File: src/rtl/fmc_apb_perf_counters.sv
// APB register block that reports FMC and APB root-bus activity over fixed windows of CLK_HZ cycles.
// Defining FMC_PERF_UPTIME_EN adds a 32-bit window counter at offset 0x28.
module fmc_apb_perf_counters #(
  parameter int unsigned CLK_HZ    = 125000000,
  parameter int unsigned CNT_WIDTH = 48
) (
  input  logic        pclk_i,
  input  logic        preset_n_i,
  input  logic        psel_i,
  input  logic        penable_i,
  input  logic        pwrite_i,
  input  logic [31:0] paddr_i,
  input  logic [31:0] pwdata_i,
  input  logic [3:0]  pstrb_i,
  output logic [31:0] prdata_o,
  output logic        pready_o,
  output logic        pslverr_o,
  input  logic        mon_penable_i,
  input  logic        mon_pready_i,
  input  logic        mon_pwrite_i,
  input  logic        fmc_cs_n_i,
  input  logic        fmc_nl_nadv_i
);

  localparam int unsigned NCNT = 5;
  localparam int unsigned TW   = (CLK_HZ > 1) ? $clog2(CLK_HZ) : 1;
  localparam logic [TW-1:0] TICK_LAST = TW'(CLK_HZ - 1);
  localparam logic [CNT_WIDTH-1:0] CNT_MAX = '1;

  logic [TW-1:0]                  tick_cnt_q;
  logic                           tick;
  logic [NCNT-1:0]                en;
  logic [NCNT-1:0][CNT_WIDTH-1:0] raw_q;
  logic [NCNT-1:0][CNT_WIDTH-1:0] snap_q;
  logic [31:0]                    hi_shadow_q, hi_shadow_d;
  logic [31:0]                    prdata_q, prdata_d;
  logic                           pready_q;
  logic                           pslverr_q, pslverr_d;
  logic                           setup;
  logic                           clr;
  logic [7:0]                     off;
  logic                           unused_ok;

  // Index order: READS, WRITES, APB_ACTIVE, FMC_ACTIVE, FMC_ADDR.
  assign en = {!fmc_nl_nadv_i,
               !fmc_cs_n_i,
               mon_penable_i,
               mon_penable_i && mon_pready_i && mon_pwrite_i,
               mon_penable_i && mon_pready_i && !mon_pwrite_i};

  assign off       = paddr_i[7:0];
  assign setup     = psel_i && !penable_i;
  assign clr       = setup && pwrite_i && (off == 8'h2C) && pwdata_i[0];
  assign tick      = (tick_cnt_q == TICK_LAST);
  assign unused_ok = ^{paddr_i[31:8], pwdata_i[31:1], pstrb_i};

  function automatic logic [CNT_WIDTH-1:0] sat_inc(input logic [CNT_WIDTH-1:0] v,
                                                    input logic             e);
    return (e && (v != CNT_MAX)) ? v + CNT_WIDTH'(1) : v;
  endfunction

`ifdef FMC_PERF_UPTIME_EN
  logic [31:0] uptime_q;

  always_ff @(posedge pclk_i or negedge preset_n_i) begin
    if (!preset_n_i) begin
      uptime_q <= '0;
    end else if (clr) begin
      uptime_q <= '0;
    end else if (tick) begin
      uptime_q <= uptime_q + 32'd1;
    end
  end
`endif

  always_comb begin
    pslverr_d   = 1'b0;
    prdata_d    = '0;
    hi_shadow_d = hi_shadow_q;
    if (pwrite_i) begin
      pslverr_d = (off != 8'h2C);
    end else if ((off[1:0] != 2'b00) || (off >= 8'h30)) begin
      pslverr_d = 1'b1;
    end else if (off < 8'h28) begin
      if (off[2]) begin
        prdata_d = hi_shadow_q;
      end else begin
        // Lo read latches the same pre-tick snapshot it returns, keeping the lo/hi pair coherent.
        for (int unsigned k = 0; k < NCNT; k++) begin
          if (off[5:3] == k[2:0]) begin
            prdata_d    = snap_q[k[2:0]][31:0];
            hi_shadow_d = 32'(snap_q[k[2:0]][CNT_WIDTH-1:32]);
          end
        end
      end
    end else if (off == 8'h28) begin
`ifdef FMC_PERF_UPTIME_EN
      prdata_d = uptime_q;
`else
      pslverr_d = 1'b1;
`endif
    end
  end

  always_ff @(posedge pclk_i or negedge preset_n_i) begin
    if (!preset_n_i) begin
      pready_q    <= 1'b0;
      pslverr_q   <= 1'b0;
      prdata_q    <= '0;
      hi_shadow_q <= '0;
      tick_cnt_q  <= '0;
      raw_q       <= '0;
      snap_q      <= '0;
    end else begin
      pready_q  <= setup;
      pslverr_q <= setup && pslverr_d;
      prdata_q  <= setup ? prdata_d : '0;
      if (setup) begin
        hi_shadow_q <= hi_shadow_d;
      end
      // A clear in the tick cycle wins over the snapshot update.
      if (clr) begin
        tick_cnt_q <= '0;
        raw_q      <= '0;
        snap_q     <= '0;
      end else begin
        tick_cnt_q <= tick ? '0 : tick_cnt_q + TW'(1);
        for (int unsigned k = 0; k < NCNT; k++) begin
          if (tick) begin
            snap_q[k[2:0]] <= sat_inc(raw_q[k[2:0]], en[k[2:0]]);
            raw_q[k[2:0]]  <= '0;
          end else begin
            raw_q[k[2:0]]  <= sat_inc(raw_q[k[2:0]], en[k[2:0]]);
          end
        end
      end
    end
  end

  assign prdata_o  = prdata_q;
  assign pready_o  = pready_q;
  assign pslverr_o = pslverr_q;

endmodule
File: config.mk
export PLATFORM = asap7
export DESIGN_NAME = fmc_apb_perf_counters
export DESIGN_NICKNAME = d
export VERILOG_FILES = /design/src/rtl/fmc_apb_perf_counters.sv
export SDC_FILE = /design/constraint.sdc
export NUM_CORES = 1
export LEC_CHECK = 0
export ABC_CLOCK_PERIOD_IN_PS = 540
export BUFFER_PORTS_ARGS = -buffer_cell BUFx2_ASAP7_75t_R
export CORE_UTILIZATION = 40
export CORNER = TC
export DETAILED_ROUTE_END_ITERATION = 8
export PLACE_DENSITY = 0.58
export RECOVER_POWER = 25
export SYNTH_ARGS = -nofsm -noshare
export SYNTH_HDL_FRONTEND = slang
export SYNTH_SLANG_ARGS = --single-unit
export TNS_END_PERCENT = 50
File: constraint.sdc
# times in ps, capacitances in fF
create_clock -name pclk_i -period 540 [get_ports pclk_i]
set_input_delay 81 -clock pclk_i [delete_from_list [all_inputs] [get_ports pclk_i]]
set_output_delay 81 -clock pclk_i [all_outputs]
set_load 3 [all_outputs]
File: asap7_excerpts/config.mk
# From asap7/config.mk (excerpt)
# A value set with ?= is a default, which the design's own settings replace.
export DONT_USE_CELLS          = *x1p*_ASAP7* *xp*_ASAP7*
export DONT_USE_CELLS          += SDF* ICG*
export MIN_ROUTING_LAYER       ?= M2
export MIN_CLK_ROUTING_LAYER   ?= M4
export MAX_ROUTING_LAYER       ?= M7
File: asap7_excerpts/tech.lef
# From asap7/lef/asap7_tech_1x_201209.lef (excerpt)
LAYER M2
  TYPE ROUTING ;
  DIRECTION HORIZONTAL ;
  WIDTH 0.018 ;
  PITCH 0.045 0.036 ;
END M2
LAYER M3
  TYPE ROUTING ;
  DIRECTION VERTICAL ;
  PITCH 0.036 ;
  WIDTH 0.018 ;
END M3
LAYER M4
  TYPE ROUTING ;
  DIRECTION HORIZONTAL ;
  PITCH 0.048 ;
  WIDTH 0.024 ;
END M4
LAYER M5
  TYPE ROUTING ;
  DIRECTION VERTICAL ;
  PITCH 0.048 ;
  WIDTH 0.024 ;
END M5
LAYER M6
  TYPE ROUTING ;
  DIRECTION HORIZONTAL ;
  PITCH 0.064 ;
  WIDTH 0.032 ;
END M6
LAYER M7
  TYPE ROUTING ;
  DIRECTION VERTICAL ;
  PITCH 0.064 ;
  WIDTH 0.032 ;
  TYPE ROUTING ;
  DIRECTION VERTICAL ;
END M7
# From asap7/lef/asap7sc7p5t_28_R_1x_220121a.lef (excerpt)
SITE asap7sc7p5t
  CLASS CORE ;
  SIZE 0.054 BY 0.270 ;
END asap7sc7p5t
File: asap7_excerpts/setRC.tcl
# From asap7/setRC.tcl (excerpt)
# kohm/um and fF/um, for estimates until the routed wires are extracted.
set_layer_rc -layer M2 -resistance 4.62311E-02 -capacitance 1.84542E-01
set_layer_rc -layer M3 -resistance 3.63251E-02 -capacitance 1.53955E-01
set_layer_rc -layer M4 -resistance 2.03083E-02 -capacitance 1.89434E-01
set_layer_rc -layer M5 -resistance 1.93005E-02 -capacitance 1.71593E-01
set_layer_rc -layer M6 -resistance 1.18619E-02 -capacitance 1.76146E-01
set_layer_rc -layer M7 -resistance 1.25311E-02 -capacitance 1.47030E-01
set_wire_rc -signal -resistance 3.23151E-02 -capacitance 1.73323E-01
set_wire_rc -clock -resistance 5.13971E-02 -capacitance 1.44549E-01
File: asap7_excerpts/cells.lib
/* Excerpt of the cell library that the flow read, with its values unchanged. It holds, for a
   selection of cell families, the type with the most total area after synthesis of the first run.
   Some cells of the worst setup path after layout of the first run are included. Some of that
   path's arcs have their delay table, in full. All files have the units and conditions of the
   first. Other cells, attributes and tables are omitted. */
/* asap7/lib/NLDM/asap7sc7p5t_INVBUF_RVT_TT_nldm_220122.lib.gz */
library (asap7sc7p5t_INVBUF_RVT_TT_nldm_211120) {
  delay_model : table_lookup;
  capacitive_load_unit (1,ff);
  leakage_power_unit : "1pW";
  time_unit : "1ps";
  voltage_unit : "1V";
  input_threshold_pct_fall : 50;
  input_threshold_pct_rise : 50;
  nom_temperature : 25;
  nom_voltage : 0.7;
  output_threshold_pct_fall : 50;
  output_threshold_pct_rise : 50;
  slew_lower_threshold_pct_fall : 10;
  slew_lower_threshold_pct_rise : 10;
  slew_upper_threshold_pct_fall : 90;
  slew_upper_threshold_pct_rise : 90;
  operating_conditions (PVT_0P7V_25C) {
    process : 1;
    temperature : 25;
    voltage : 0.7;
  }
  lu_table_template (delay_template_7x7_x1) {
    variable_1 : input_net_transition;
    variable_2 : total_output_net_capacitance;
  }
  cell (BUFx6f_ASAP7_75t_R) {
    area : 0.1458;
    pin (Y) {
      direction : output;
      function : "A";
      max_capacitance : 184.32;
      timing () {
        related_pin : "A";
        timing_sense : positive_unate;
        timing_type : combinational;
        cell_fall (delay_template_7x7_x1) {
          index_1 ("5, 10, 20, 40, 80, 160, 320");
          index_2 ("2.88, 5.76, 11.52, 23.04, 46.08, 92.16, 184.32");
          values ( \
            "15.8558, 18.1043, 21.8641, 28.5753, 41.4033, 66.7055, 117.228", \
            "17.6858, 19.9362, 23.7036, 30.4251, 43.2495, 68.5685, 119.083", \
            "21.2604, 23.4789, 27.2467, 33.9522, 46.7578, 72.028, 122.543", \
            "27.2737, 29.6023, 33.501, 40.2615, 53.0502, 78.4474, 128.971", \
            "35.5785, 38.1133, 42.1747, 49.1103, 61.9839, 87.2891, 137.748", \
            "46.8189, 49.6562, 54.0969, 61.3466, 74.2953, 99.6163, 150.213", \
            "62.2754, 65.5446, 70.569, 78.3292, 91.6669, 116.761, 167" \
          );
        }
      }
    }
    pin (A) {
      direction : input;
      capacitance : 1.20287;
      rise_capacitance : 1.20169;
      fall_capacitance : 1.20287;
    }
  }
}
/* asap7/lib/NLDM/asap7sc7p5t_SEQ_RVT_TT_nldm_220123.lib */
library (asap7sc7p5t_SEQ_RVT_TT_nldm_220123) {
  lu_table_template (delay_template_7x7) {
    variable_1 : input_net_transition;
    variable_2 : total_output_net_capacitance;
  }
  cell (DFFASRHQNx1_ASAP7_75t_R) {
    area : 0.37908;
    leakage_power () {
      value : 288.555;
    }
    pin (QN) {
      direction : output;
      function : "IQN";
      max_capacitance : 46.08;
      timing () {
        related_pin : "CLK";
        timing_sense : non_unate;
        timing_type : rising_edge;
        cell_fall (delay_template_7x7) {
          index_1 ("5, 10, 20, 40, 80, 160, 320");
          index_2 ("0.72, 1.44, 2.88, 5.76, 11.52, 23.04, 46.08");
          values ( \
            "52.3163, 58.133, 67.2161, 80.6453, 102.26, 141.037, 216.121", \
            "54.0278, 59.8579, 68.9454, 82.3745, 103.994, 142.767, 217.848", \
            "57.3852, 63.2169, 72.3062, 85.7377, 107.359, 146.133, 221.215", \
            "63.0432, 68.8819, 77.9739, 91.4094, 113.046, 151.79, 226.828", \
            "71.2421, 77.1001, 86.1947, 99.6339, 121.274, 160.028, 235.072", \
            "82.509, 88.3227, 97.4044, 110.844, 132.466, 171.227, 246.26", \
            "97.6352, 103.419, 112.47, 125.896, 147.549, 186.348, 261.403" \
          );
        }
      }
    }
    pin (CLK) {
      direction : input;
      capacitance : 0.462899;
      rise_capacitance : 0.462899;
      fall_capacitance : 0.461096;
    }
    pin (D) {
      direction : input;
      capacitance : 0.561679;
      rise_capacitance : 0.561679;
      fall_capacitance : 0.558755;
    }
    pin (RESETN) {
      direction : input;
      capacitance : 0.73979;
      rise_capacitance : 0.73979;
      fall_capacitance : 0.737324;
    }
    pin (SETN) {
      direction : input;
      capacitance : 1.07945;
      rise_capacitance : 1.07724;
      fall_capacitance : 1.07945;
    }
    ff (IQN,IQNN) {
      clear : "!SETN";
      clocked_on : "CLK";
      next_state : "!D";
      preset : "!RESETN";
    }
  }
}
/* asap7/lib/NLDM/asap7sc7p5t_SIMPLE_RVT_TT_nldm_211120.lib.gz */
library (asap7sc7p5t_SIMPLE_RVT_TT_nldm_211120) {
  lu_table_template (delay_template_7x7_x1) {
    variable_1 : input_net_transition;
    variable_2 : total_output_net_capacitance;
  }
  cell (AND3x1_ASAP7_75t_R) {
    area : 0.08748;
    leakage_power () {
      value : 100.76;
    }
    pin (Y) {
      direction : output;
      function : "(A * B * C)";
      max_capacitance : 46.08;
    }
    pin (A) {
      direction : input;
      capacitance : 0.589755;
      rise_capacitance : 0.589102;
      fall_capacitance : 0.589755;
    }
    pin (B) {
      direction : input;
      capacitance : 0.553015;
      rise_capacitance : 0.553015;
      fall_capacitance : 0.541101;
    }
    pin (C) {
      direction : input;
      capacitance : 0.55229;
      rise_capacitance : 0.55229;
      fall_capacitance : 0.539277;
    }
  }
  cell (OR3x1_ASAP7_75t_R) {
    area : 0.08748;
    leakage_power () {
      value : 98.7865;
    }
    pin (Y) {
      direction : output;
      function : "(A) + (B) + (C)";
      max_capacitance : 46.08;
    }
    pin (A) {
      direction : input;
      capacitance : 0.591509;
      rise_capacitance : 0.591509;
      fall_capacitance : 0.589412;
    }
    pin (B) {
      direction : input;
      capacitance : 0.553062;
      rise_capacitance : 0.541743;
      fall_capacitance : 0.553062;
    }
    pin (C) {
      direction : input;
      capacitance : 0.553348;
      rise_capacitance : 0.540973;
      fall_capacitance : 0.553348;
    }
  }
  cell (OR5x1_ASAP7_75t_R) {
    area : 0.11664;
    pin (Y) {
      direction : output;
      function : "(A) + (B) + (C) + (D) + (E)";
      max_capacitance : 46.08;
      timing () {
        related_pin : "D";
        timing_sense : positive_unate;
        timing_type : combinational;
        cell_fall (delay_template_7x7_x1) {
          index_1 ("5, 10, 20, 40, 80, 160, 320");
          index_2 ("0.72, 1.44, 2.88, 5.76, 11.52, 23.04, 46.08");
          values ( \
            "44.6908, 49.2115, 56.4954, 68.3549, 88.8618, 127.063, 201.907", \
            "45.8259, 50.3696, 57.6235, 69.4994, 90.048, 128.197, 203.048", \
            "47.8468, 52.3726, 59.6515, 71.5095, 92.0576, 130.219, 205.047", \
            "51.3961, 55.9351, 63.1926, 75.0521, 95.6129, 133.757, 208.621", \
            "56.8545, 61.5112, 68.937, 80.9289, 101.544, 139.736, 214.59", \
            "64.6444, 69.4907, 77.1637, 89.4684, 110.467, 149.096, 224.027", \
            "76.0607, 81.3462, 89.5397, 102.439, 123.923, 162.694, 238.036" \
          );
        }
      }
    }
    pin (A) {
      direction : input;
      capacitance : 0.516661;
      rise_capacitance : 0.516661;
      fall_capacitance : 0.515297;
    }
    pin (B) {
      direction : input;
      capacitance : 0.469667;
      rise_capacitance : 0.458156;
      fall_capacitance : 0.469667;
    }
    pin (C) {
      direction : input;
      capacitance : 0.468006;
      rise_capacitance : 0.456165;
      fall_capacitance : 0.468006;
    }
    pin (D) {
      direction : input;
      capacitance : 0.468636;
      rise_capacitance : 0.457041;
      fall_capacitance : 0.468636;
    }
    pin (E) {
      direction : input;
      capacitance : 0.505944;
      rise_capacitance : 0.493509;
      fall_capacitance : 0.505944;
    }
  }
}
---- Word-level counts from Yosys, hierarchy flattened ----
Index checks and enable logic that the tools add are counted.
operators by class
  add/subtract/negate cells ............... 6
  multiply operators ...................... 0
  div/mod/pow operators ................... 0
  order comparisons ....................... 2
  equality and inequality tests ........... 13
  shifts and indexed selects .............. 0
  mux-type cells .......................... 38
  bitwise operators ....................... 3
  reduce and logical (&&, ||, !) cells .... 23
operator list
  cell                                                                number
  two-way mux 48 bit                                                  15
  two-way mux 240 bit                                                 2
  two-way mux 32 bit                                                  15
  adder 48 x 1 -> 48 bit (second input constant)                      5
  != test 48 bit (second input constant)                              5
  two-way mux 27 bit                                                  2
  adder 27 x 1 -> 27 bit (second input constant)                      1
  equality test 27 bit (second input constant)                        1
  equality test 8 x 6 -> 1 bit (second input constant)                2
  logical AND 1 bit                                                   13
  greater-or-equal comparator 8 x 6 -> 1 bit (second input constant)  1
  < comparator 8 x 6 -> 1 bit (second input constant)                 1
  != test 8 x 6 -> 1 bit (second input constant)                      1
  equality test 3 x 2 -> 1 bit (second input constant)                2
  AND reduction 6 bit                                                 1
  nonzero test 5 bit                                                  1
  zero test 1 bit                                                     4
  two-way mux 1 bit                                                   4
  nonzero test 2 bit                                                  2
  equality test 3 x 1 -> 1 bit (second input constant)                1
  equality test 3 bit (second input constant)                         1
  zero test 3 bit                                                     1
  inverter 1 bit                                                      3
  logical OR 1 bit                                                    1
storage, ports and cells
  register bits after elaboration ......... 573
  latch bits .............................. 0
  memory bits (writable) .................. 0
  memory bits (read-only) ................. 0
  input port bits ......................... 78
  output and inout bits ................... 34
  logic and storage cells ................. 100
  memories ................................ 0

---- Depth between registers and ports, before layout ----
Gate-level depths: netlist of the first run.
  depth in word-level cells ............... 11
  depth in mapped cells ................... 10
  mapped depth without buffers ............ 8

---- Least setup slack after synthesis of the first run ----
Ideal clock, no wire load.
  path type ............................... reg2reg
  start point ............................. register raw_q[96] in the netlist's numbering
  end point ............................... register snap_q[139] in the netlist's numbering
  setup time .............................. 19.7 ps
  arrival ................................. 412.2 ps
  required time ........................... 520.3 ps
  path slack .............................. 108.1 ps
  stages on the path, launching flop included .. 9
  path buffers ............................ 1
  period minus slack after synthesis ...... 431.9 ps
  cells stage by stage .................... DFFASRHQNx1 -> OR5x1 -> OR4x2 -> OR5x1 -> OR3x1 -> BUFx6f -> OR3x1 -> XOR2x2 -> OA211x2
on the way
  word-level cells in the longest chain between the ends .. 5
  elaborated cells between the ends (all ways) .. 6
  classes of those cells .................. 1 x add/sub; 1 x eq/ne; 3 x mux; 1 x reduce/logical
RTL lines
  element                                                                         RTL line  text
  from (decl)                                                                     33        logic [NCNT-1:0][CNT_WIDTH-1:0] raw_q;
  from (signal, indexed assignment)                                               133       raw_q[k[2:0]] <= sat_inc(raw_q[k[2:0]], en[k[2:0]]);
  parallel branches: the longest is 2 deep, another holds adder 48 x 1 -> 48 bit  --
  two-way mux 48 bit *                                                            --
  two-way mux 48 bit *                                                            129       if (tick) begin
  two-way mux 240 bit *                                                           122       if (clr) begin
  to (signal, indexed assignment)                                                 130       snap_q[k[2:0]] <= sat_inc(raw_q[k[2:0]], en[k[2:0]]);
  to (decl)                                                                       34        logic [NCNT-1:0][CNT_WIDTH-1:0] snap_q;
Every way passes the cells marked *. The select of a mux whose other input is x is not followed.
A chain may end at the register's enable or synchronous reset.

---- Worst setup path in the final report of the first run ----
  start point ............................. register raw_q[181] in the netlist's numbering
  end point ............................... register snap_q[164] in the netlist's numbering
on the way
  word-level cells in the longest chain between the ends .. 5
RTL lines
  element              RTL line  text
  != test 48 bit       59        return (e && (v != CNT_MAX)) ? v + CNT_WIDTH'(1) : v;
  logical AND 1 bit    59
  two-way mux 48 bit   --
  two-way mux 48 bit   129
  two-way mux 240 bit  122
No other way between the ends. The select of a mux whose other input is x is not followed.

---- Use of the excerpt's cells after synthesis of the first run ----
instances and area
  library cell                   number  area of all instances (um^2)
  DFFASRHQNx1                    557     211.148
  OR3x1                          188     16.446
  AND3x1                         178     15.571
  OR5x1                          50      5.832
  BUFx6f                         1       0.146
  types not in the excerpt (31)  1808    176.462
  total                          2782    425.605

---- Slew, load and delay along the final worst setup path of the first run ----
Loads are pin plus wire capacitance. Wire resistance can move a delay away from a plain table lookup.
launch
  path type ............................... reg2reg
  launch clock arrival .................... 98.9 ps
arcs
  library cell  arc        edges         wire delay to the input (ps)  input transition (ps)  fanout  output load (fF)  arc delay (ps)  arrival at the output (ps)
  DFFASRHQNx1   CLK to QN  rise to fall  0.0                           20.0                   4       4.10              77.7            176.7
  OR4x1         A to Y     fall to fall  0.5                           47.9                   5       3.67              55.9            233.0
  OR5x1         D to Y     fall to fall  0.2                           35.7                   4       5.01              70.8            304.0
  OR5x1         D to Y     fall to fall  0.9                           48.4                   7       7.38              81.7            386.6
  BUFx6f        A to Y     fall to fall  0.4                           64.0                   11      11.42             37.9            424.9
  NAND2x1       A to Y     fall to rise  1.2                           20.8                   8       8.56              46.6            472.7
  NOR2x1        B to Y     rise to fall  1.6                           85.2                   1       0.97              22.6            496.8
  XNOR2x2       B to Y     fall to rise  0.1                           24.0                   2       2.04              35.0            531.9
  AO22x1        B1 to Y    rise to rise  0.3                           15.7                   1       0.65              22.5            554.7
end of the path
  arrival ................................. 554.8 ps
  required time ........................... 618.9 ps
  path slack .............................. 64.2 ps

==> results.cfg, run 1 <==
[synth]
synthDistinctLibCells = 36
syn_inst = 2782
ys_seq_area_share_pct = 49.6
synth_area_leader_cell = DFFASRHQNx1
synth.ff_latch_count = 557
syn_avg_cell_area_sq_um = 0.153
synth_warnings = 1
yosys.area.top_type_share_pct = 49.6
synth.area.top_cells = DFFASRHQNx1 (50%), OR3x1 (3.9%), AND3x1 (3.7%), AND2x2 (3.4%), NOR2x1 (3.4%)
syn_area_sq_um = 426

[route]
viasPerCell = 8.55
drt_iter0_markers = 1075
ant_nets = 0
first_pass_iters = 7
drc = 0
via_count = 31189
wl_per_cell_um = 3.29
wl_um = 12000

[critical_path]
ff2ff_path_depth = 8
arrival_ps = 555
worstSetupPathType = flop to flop
cp_max_fo = 11
cp_top_family = simple AND/OR/NAND/NOR gates
r2r-end = snap_q[164]
required_ps = 619
cp.buffers_inverters = 1
path_cells = OR4x1, OR5x1, OR5x1, BUFx6f, NAND2x1, NOR2x1, XNOR2x2, AO22x1
endpoint_kind = flop
crit_end = snap_q[164]
slowest_stage = OR5x1
reg2reg_slack_ps = 64
crit_cells = 8
cpPeakStageDelay_ps = 82
critPathLaunch = raw_q[181]
path_common_cell = OR5x1
startpoint_type = flop
r2r_start = raw_q[181]

[clock_network]
clkSlewWorstSetupHoldPaths_ps = 20
clock_path_buffers = 3
clock-sinks = 557
clock_latency_ps = 99
cts_setup_buffers = 0
cts_buffers = 34
hold_buffers = 1
root_buffer = BUFx8
ctsResizeCount = 0
cts_max_level = 2
cts_tree = done

[outcome]
violations = max-capacitance violations, max-slew violations
status = finished with violations

[die]
die_w_um = 34.6
rows = 120
die_area_sq_um = 1200
coreArea_sq_um = 1060
start_util_pct = 40.3
die_h_um = 34.6
ios = 112

[timing]
setup_viol_count_final = 0
tightestPinTransition_ps = 600
slew_headroom_pct = -87.6
finClkSkew_ps = 11.3
hold_viol_final = 0
drv_slew = 381
max_freq_mhz = 2100
min_period_over_period_pct = 88.1
setup_tns_ps = 0
rsz0062_at_grt = false
final.min_clock_period_ps = 476

[power]
power_leakage_nw = 340
p_per_area_nw_per_um2 = 5520
power_mw = 2.59
ir_drop_uv = 4440

[placed_design]
place.gp.congestion = 0.622
io_buffers = 52
dpl-instance-area_sq_um = 457
hpwl_um = 8600

[cells_and_area]
diodes = 0
num-nets-final = 3400
nFillCells = 5231
stdcell_area_sq_um = 470
syn_to_final_growth_pct = 10.5
drive_gt1_share_pct = 20.4

[min_path]
hold_path_class = primary input to async pin

[flow_run]
cap_violations = 1

[global_route]
grt_pass1_vias = 26524
gr-total-overflow = 0
grt_max_degree = 130
grt_usage_pct = 11.7
grt_pass1_wl_um = 17200
kinds of logic after synthesis:
kind of cell              Yosys count  synth area share (%)
AOI/OAI and AO/OA                 604                  16.6
buffers and inverters             368                  4.97
xor gates and xnor gates           94                  3.54
other                               1                0.0103
and+or+nand+nor                  1158                  25.3
DFF                               557                  49.6
placed cells by master (no fill, tap or decap), types with 50 or more instances in the layout:
master	count
AO21x1	143
OA21x2	50
OR5x1	50
XOR2x2	54
AND3x1	178
INVx1	199
OAI21x1	86
OA211x2	82
OR3x1	188
AO32x1	82
TIEHIx1	557
NAND2x1	145
AND2x2	167
DFFASRHQNx1	557
NOR2x1	167
OR2x2	67
BUFx2	63
OR4x1	130
sequential cells by signal, indices dropped and copies added (netlist names):
register and flops:
snap_q 240, hi_shadow_q 16, pready_o 1, tick_cnt_q 27
raw_q 240, pslverr_o 1, prdata_o 32
metrics by stage:
stage	hold slack [ps]	utilization (%)	std cells	setup WS [ps]
CTS	1.86	44.6	3648	71.3
global route	32.2	44.6	3648	55.8
global placement	57.6	43.3	3586	77.5
finish	30.1	44.6	3648	64.2
detailed placement	57.0	43.3	3586	72.9
floorplan	53.9	-	3338	108
how the worst min path moves through the flow:
stage	startpoint	end	slack (ps)	depth (start not counted)
after CTS	preset_n_i	snap_q[116]	2	2
final	preset_n_i	snap_q[116]	30	2
after detailed placement	snap_q[175]	snap_q[175]	57	1
after global placement	hi_shadow_q[14]	hi_shadow_q[14]	58	1
after global routing	preset_n_i	snap_q[116]	32	2
after floorplan	snap_q[125]	snap_q[125]	54	1
layout make-up:
type	instances	area, sq um	share of cell area [%]
Clock inverter	12	1.27	0.270
Multi-Input combinational cell	1856	193	41.1
Sequential cell	557	211	44.9
Timing Repair Buffer	117	10.1	2.14
Clock buffer	49	12.7	2.70
Tie cell	557	24.4	5.18
Tap cell	301	8.78	1.87
Inverter	199	8.70	1.85
worst reg2reg max path: stages (launching register included):
cell and delay [ps]:
DFFASRHQNx1 78, OR4x1 56, OR5x1 71, OR5x1 83, BUFx6f 38, NAND2x1 48, NOR2x1 24, XNOR2x2 35
AO22x1 23
metal layers:
metal | share of wire, % | global-route usage [%] | wire length (um)
M7 | 0.017 | 0.0232 | 2
M5 | 1.9 | 1.81 | 232
M3 | 50 | 24.2 | 6030
M2 | 36 | 28.0 | 4330
M4 | 12 | 3.28 | 1390
M6 | 0.075 | 0.0154 | 9
synth_stat cells:
library cell	n
AND2x2	167
AND3x1	178
AND4x1	29
AND5x1	3
AO21x1	143
AO221x1	22
AO22x1	23
AO22x2	2
AO32x1	82
AOI211x1	24
AOI21x1	32
AOI22x1	6
BUFx2	165
BUFx3	3
BUFx6f	1
DFFASRHQNx1	557
INVx1	199
NAND2x1	145
NAND3x1	7
NOR2x1	167
NOR3x1	25
OA211x2	82
OA21x2	50
OA222x2	28
OA22x2	11
OA31x2	2
OAI21x1	86
OAI22x1	11
OR2x2	67
OR3x1	188
OR4x1	130
OR4x2	2
OR5x1	50
TIEHIx1	1
XNOR2x2	40
XOR2x2	54
where the power goes:
group | leakage [nW] | total [mW] | internal [mW] | switching, mW
sequential | 97.6 | 1.17 | 1.06 | 0.112
clock | 20.8 | 0.954 | 0.500 | 0.454
combinational | 222 | 0.469 | 0.226 | 0.242
(Power assumes the default switching activity.)
==> run 2, diff against run 1 <==
BUFFER_PORTS_ARGS = -buffer_cell BUFx4_ASAP7_75t_R   (was -buffer_cell BUFx2_ASAP7_75t_R)
MAX_ROUTING_LAYER = M5   (was unset)
==> run 2 against run 1 <==
Net effect:
- the flow still finishes with violations (max-capacitance violations, max-slew violations)
- register-to-register slack about the same
- cell area is 0.32% higher
- sequential cell count did not move
- die area did not move
- sequential power hardly changed
- fmax up 0.29%
- clock power increased by 0.9%
- final cell count is 0.16% lower
- clock skew up 3.0 ps
- first-iteration DRC count increased by 5.8%
- core utilization up 0.14 points
==> results.cfg, run 2 (same netlist as run 1, synthesis figures left out) <==
[critical_path]
path_common_cell = OR5x1
path_cells = OR4x1, OR5x1, OR5x1, NAND2x1, NOR3x1, XNOR2x2, AO22x1
endpoint_kind = flop
r2r-end = snap_q[169]
startpoint_type = flop
worstSetupPathType = flop to flop
required_ps = 616
cpPeakStageDelay_ps = 85
arrival_ps = 551
reg2reg_slack_ps = 66
ff2ff_path_depth = 7
cp_max_fo = 9
r2r_start = raw_q[182]
slowest_stage = OR5x1

[route]
wl_um = 12000
viasPerCell = 8.50
wl_per_cell_um = 3.28
wl_m2_um = 4380
drc = 0
route.m3.wl_um = 5920
drt_iter0_markers = 1137
route.m4.wl_um = 1430
top_layer = M5
first_pass_iters = 7
via_count = 30945
ant_nets = 0

[power]
ir_drop_uv = 2970
power_mw = 2.60
p_per_area_nw_per_um2 = 5520
power_leakage_nw = 344

[cells_and_area]
diodes = 0
num-nets-final = 3396
post-route-util_pct = 44.7
final_cells = 3642
stdcell_area_sq_um = 472
drive_gt1_share_pct = 20.3
syn_to_final_growth_pct = 10.8
final_cell_mix = DFFASRHQNx1 (557), TIEHIx1 (557), INVx1 (199), OR3x1 (188), AND3x1 (178)

[placed_design]
hpwl_um = 8500
io_buffers = 52
place.gp.congestion = 0.698
dpl-instance-area_sq_um = 458
dp_cells = 3582
place_ws_ps = 72.6

[clock_network]
clkSlewWorstSetupHoldPaths_ps = 18
cts_tree = done
cts_setup_buffers = 0
clock-sinks = 557
cts_buffers = 34
ctsResizeCount = 0
clock_latency_ps = 100
clock_path_buffers = 3
cts_max_level = 2
root_buffer = BUFx8
hold_buffers = 1

[timing]
tightestPinTransition_ps = 790
max_freq_mhz = 2110
fin_ws_ps = 65.5
finClkSkew_ps = 14.3
slew_headroom_pct = -147
hold_viol_final = 0
setup_tns_ps = 0
hold-worst-slack_ps = 42.7
final.min_clock_period_ps = 474
rsz0062_at_grt = false
drv_slew = 350
setup_viol_count_final = 0
min_period_over_period_pct = 87.9

[global_route]
grt_pass1_vias = 26450
grt_max_degree = 152
grt_usage_pct = 15.2
grt_pass1_wl_um = 17200
gr-total-overflow = 0

[die]
coreArea_sq_um = 1060
die_area_sq_um = 1200
start_util_pct = 40.3
die_h_um = 34.6
die_w_um = 34.6
rows = 120
ios = 112

[outcome]
status = finished with violations
violations = max-capacitance violations, max-slew violations

[flow_run]
cap_violations = 2

[min_path]
hold_path_class = primary input to async pin
-- run 2: cell count changes in the layout (fill, tap and decap cells not counted), sizes merged --
cell	delta
INV	-3
BUF	-4
CKINVDC	+1
-- run 2: critical path: cells and delay by family (launching register included) --
kind / cells / cell delay (ps)
and+or+nand+nor: 5 / 314
DFF: 1 / 75
xor gates and xnor gates: 1 / 38
AOI/OAI and AO/OA: 1 / 23
-- run 2: layout make-up --
class / count / area [sq um]
clock buffers: 49 / 13.0
fillers: 5137 / 583
tie cells: 557 / 24.4
well taps: 301 / 8.78
repair buffers: 113 / 11.2
multi-input cells: 1856 / 193
inverters: 199 / 8.70
clock inverters: 10 / 1.25
flip-flops and latches: 557 / 211
-- run 2: layer usage --
metal | GRT usage (%) | vias to the layer above
M1 | - | 10449
M2 | 28.6 | 18056
M3 | 23.7 | 2270
M4 | 3.33 | 170
M5 | 1.69 | 0
M6 | - | 0
M7 | - | -
-- run 2: worst max-delay path by stage --
stage / startpoint / to / slack (ps)
floorplan: raw_q[96] / snap_q[139] / 108
global placement: raw_q[181] / snap_q[168] / 72
detailed placement: raw_q[181] / snap_q[168] / 73
CTS: raw_q[181] / snap_q[169] / 67
global route: raw_q[182] / snap_q[169] / 56
finish: raw_q[182] / snap_q[169] / 66
-- run 2: power by group --
part / total [mW] / internal [mW] / switching, mW
Combinational: 0.469 / 0.227 / 0.242
Sequential: 1.17 / 1.06 / 0.113
Clock: 0.963 / 0.513 / 0.450
Total: 2.60 / 1.80 / 0.804
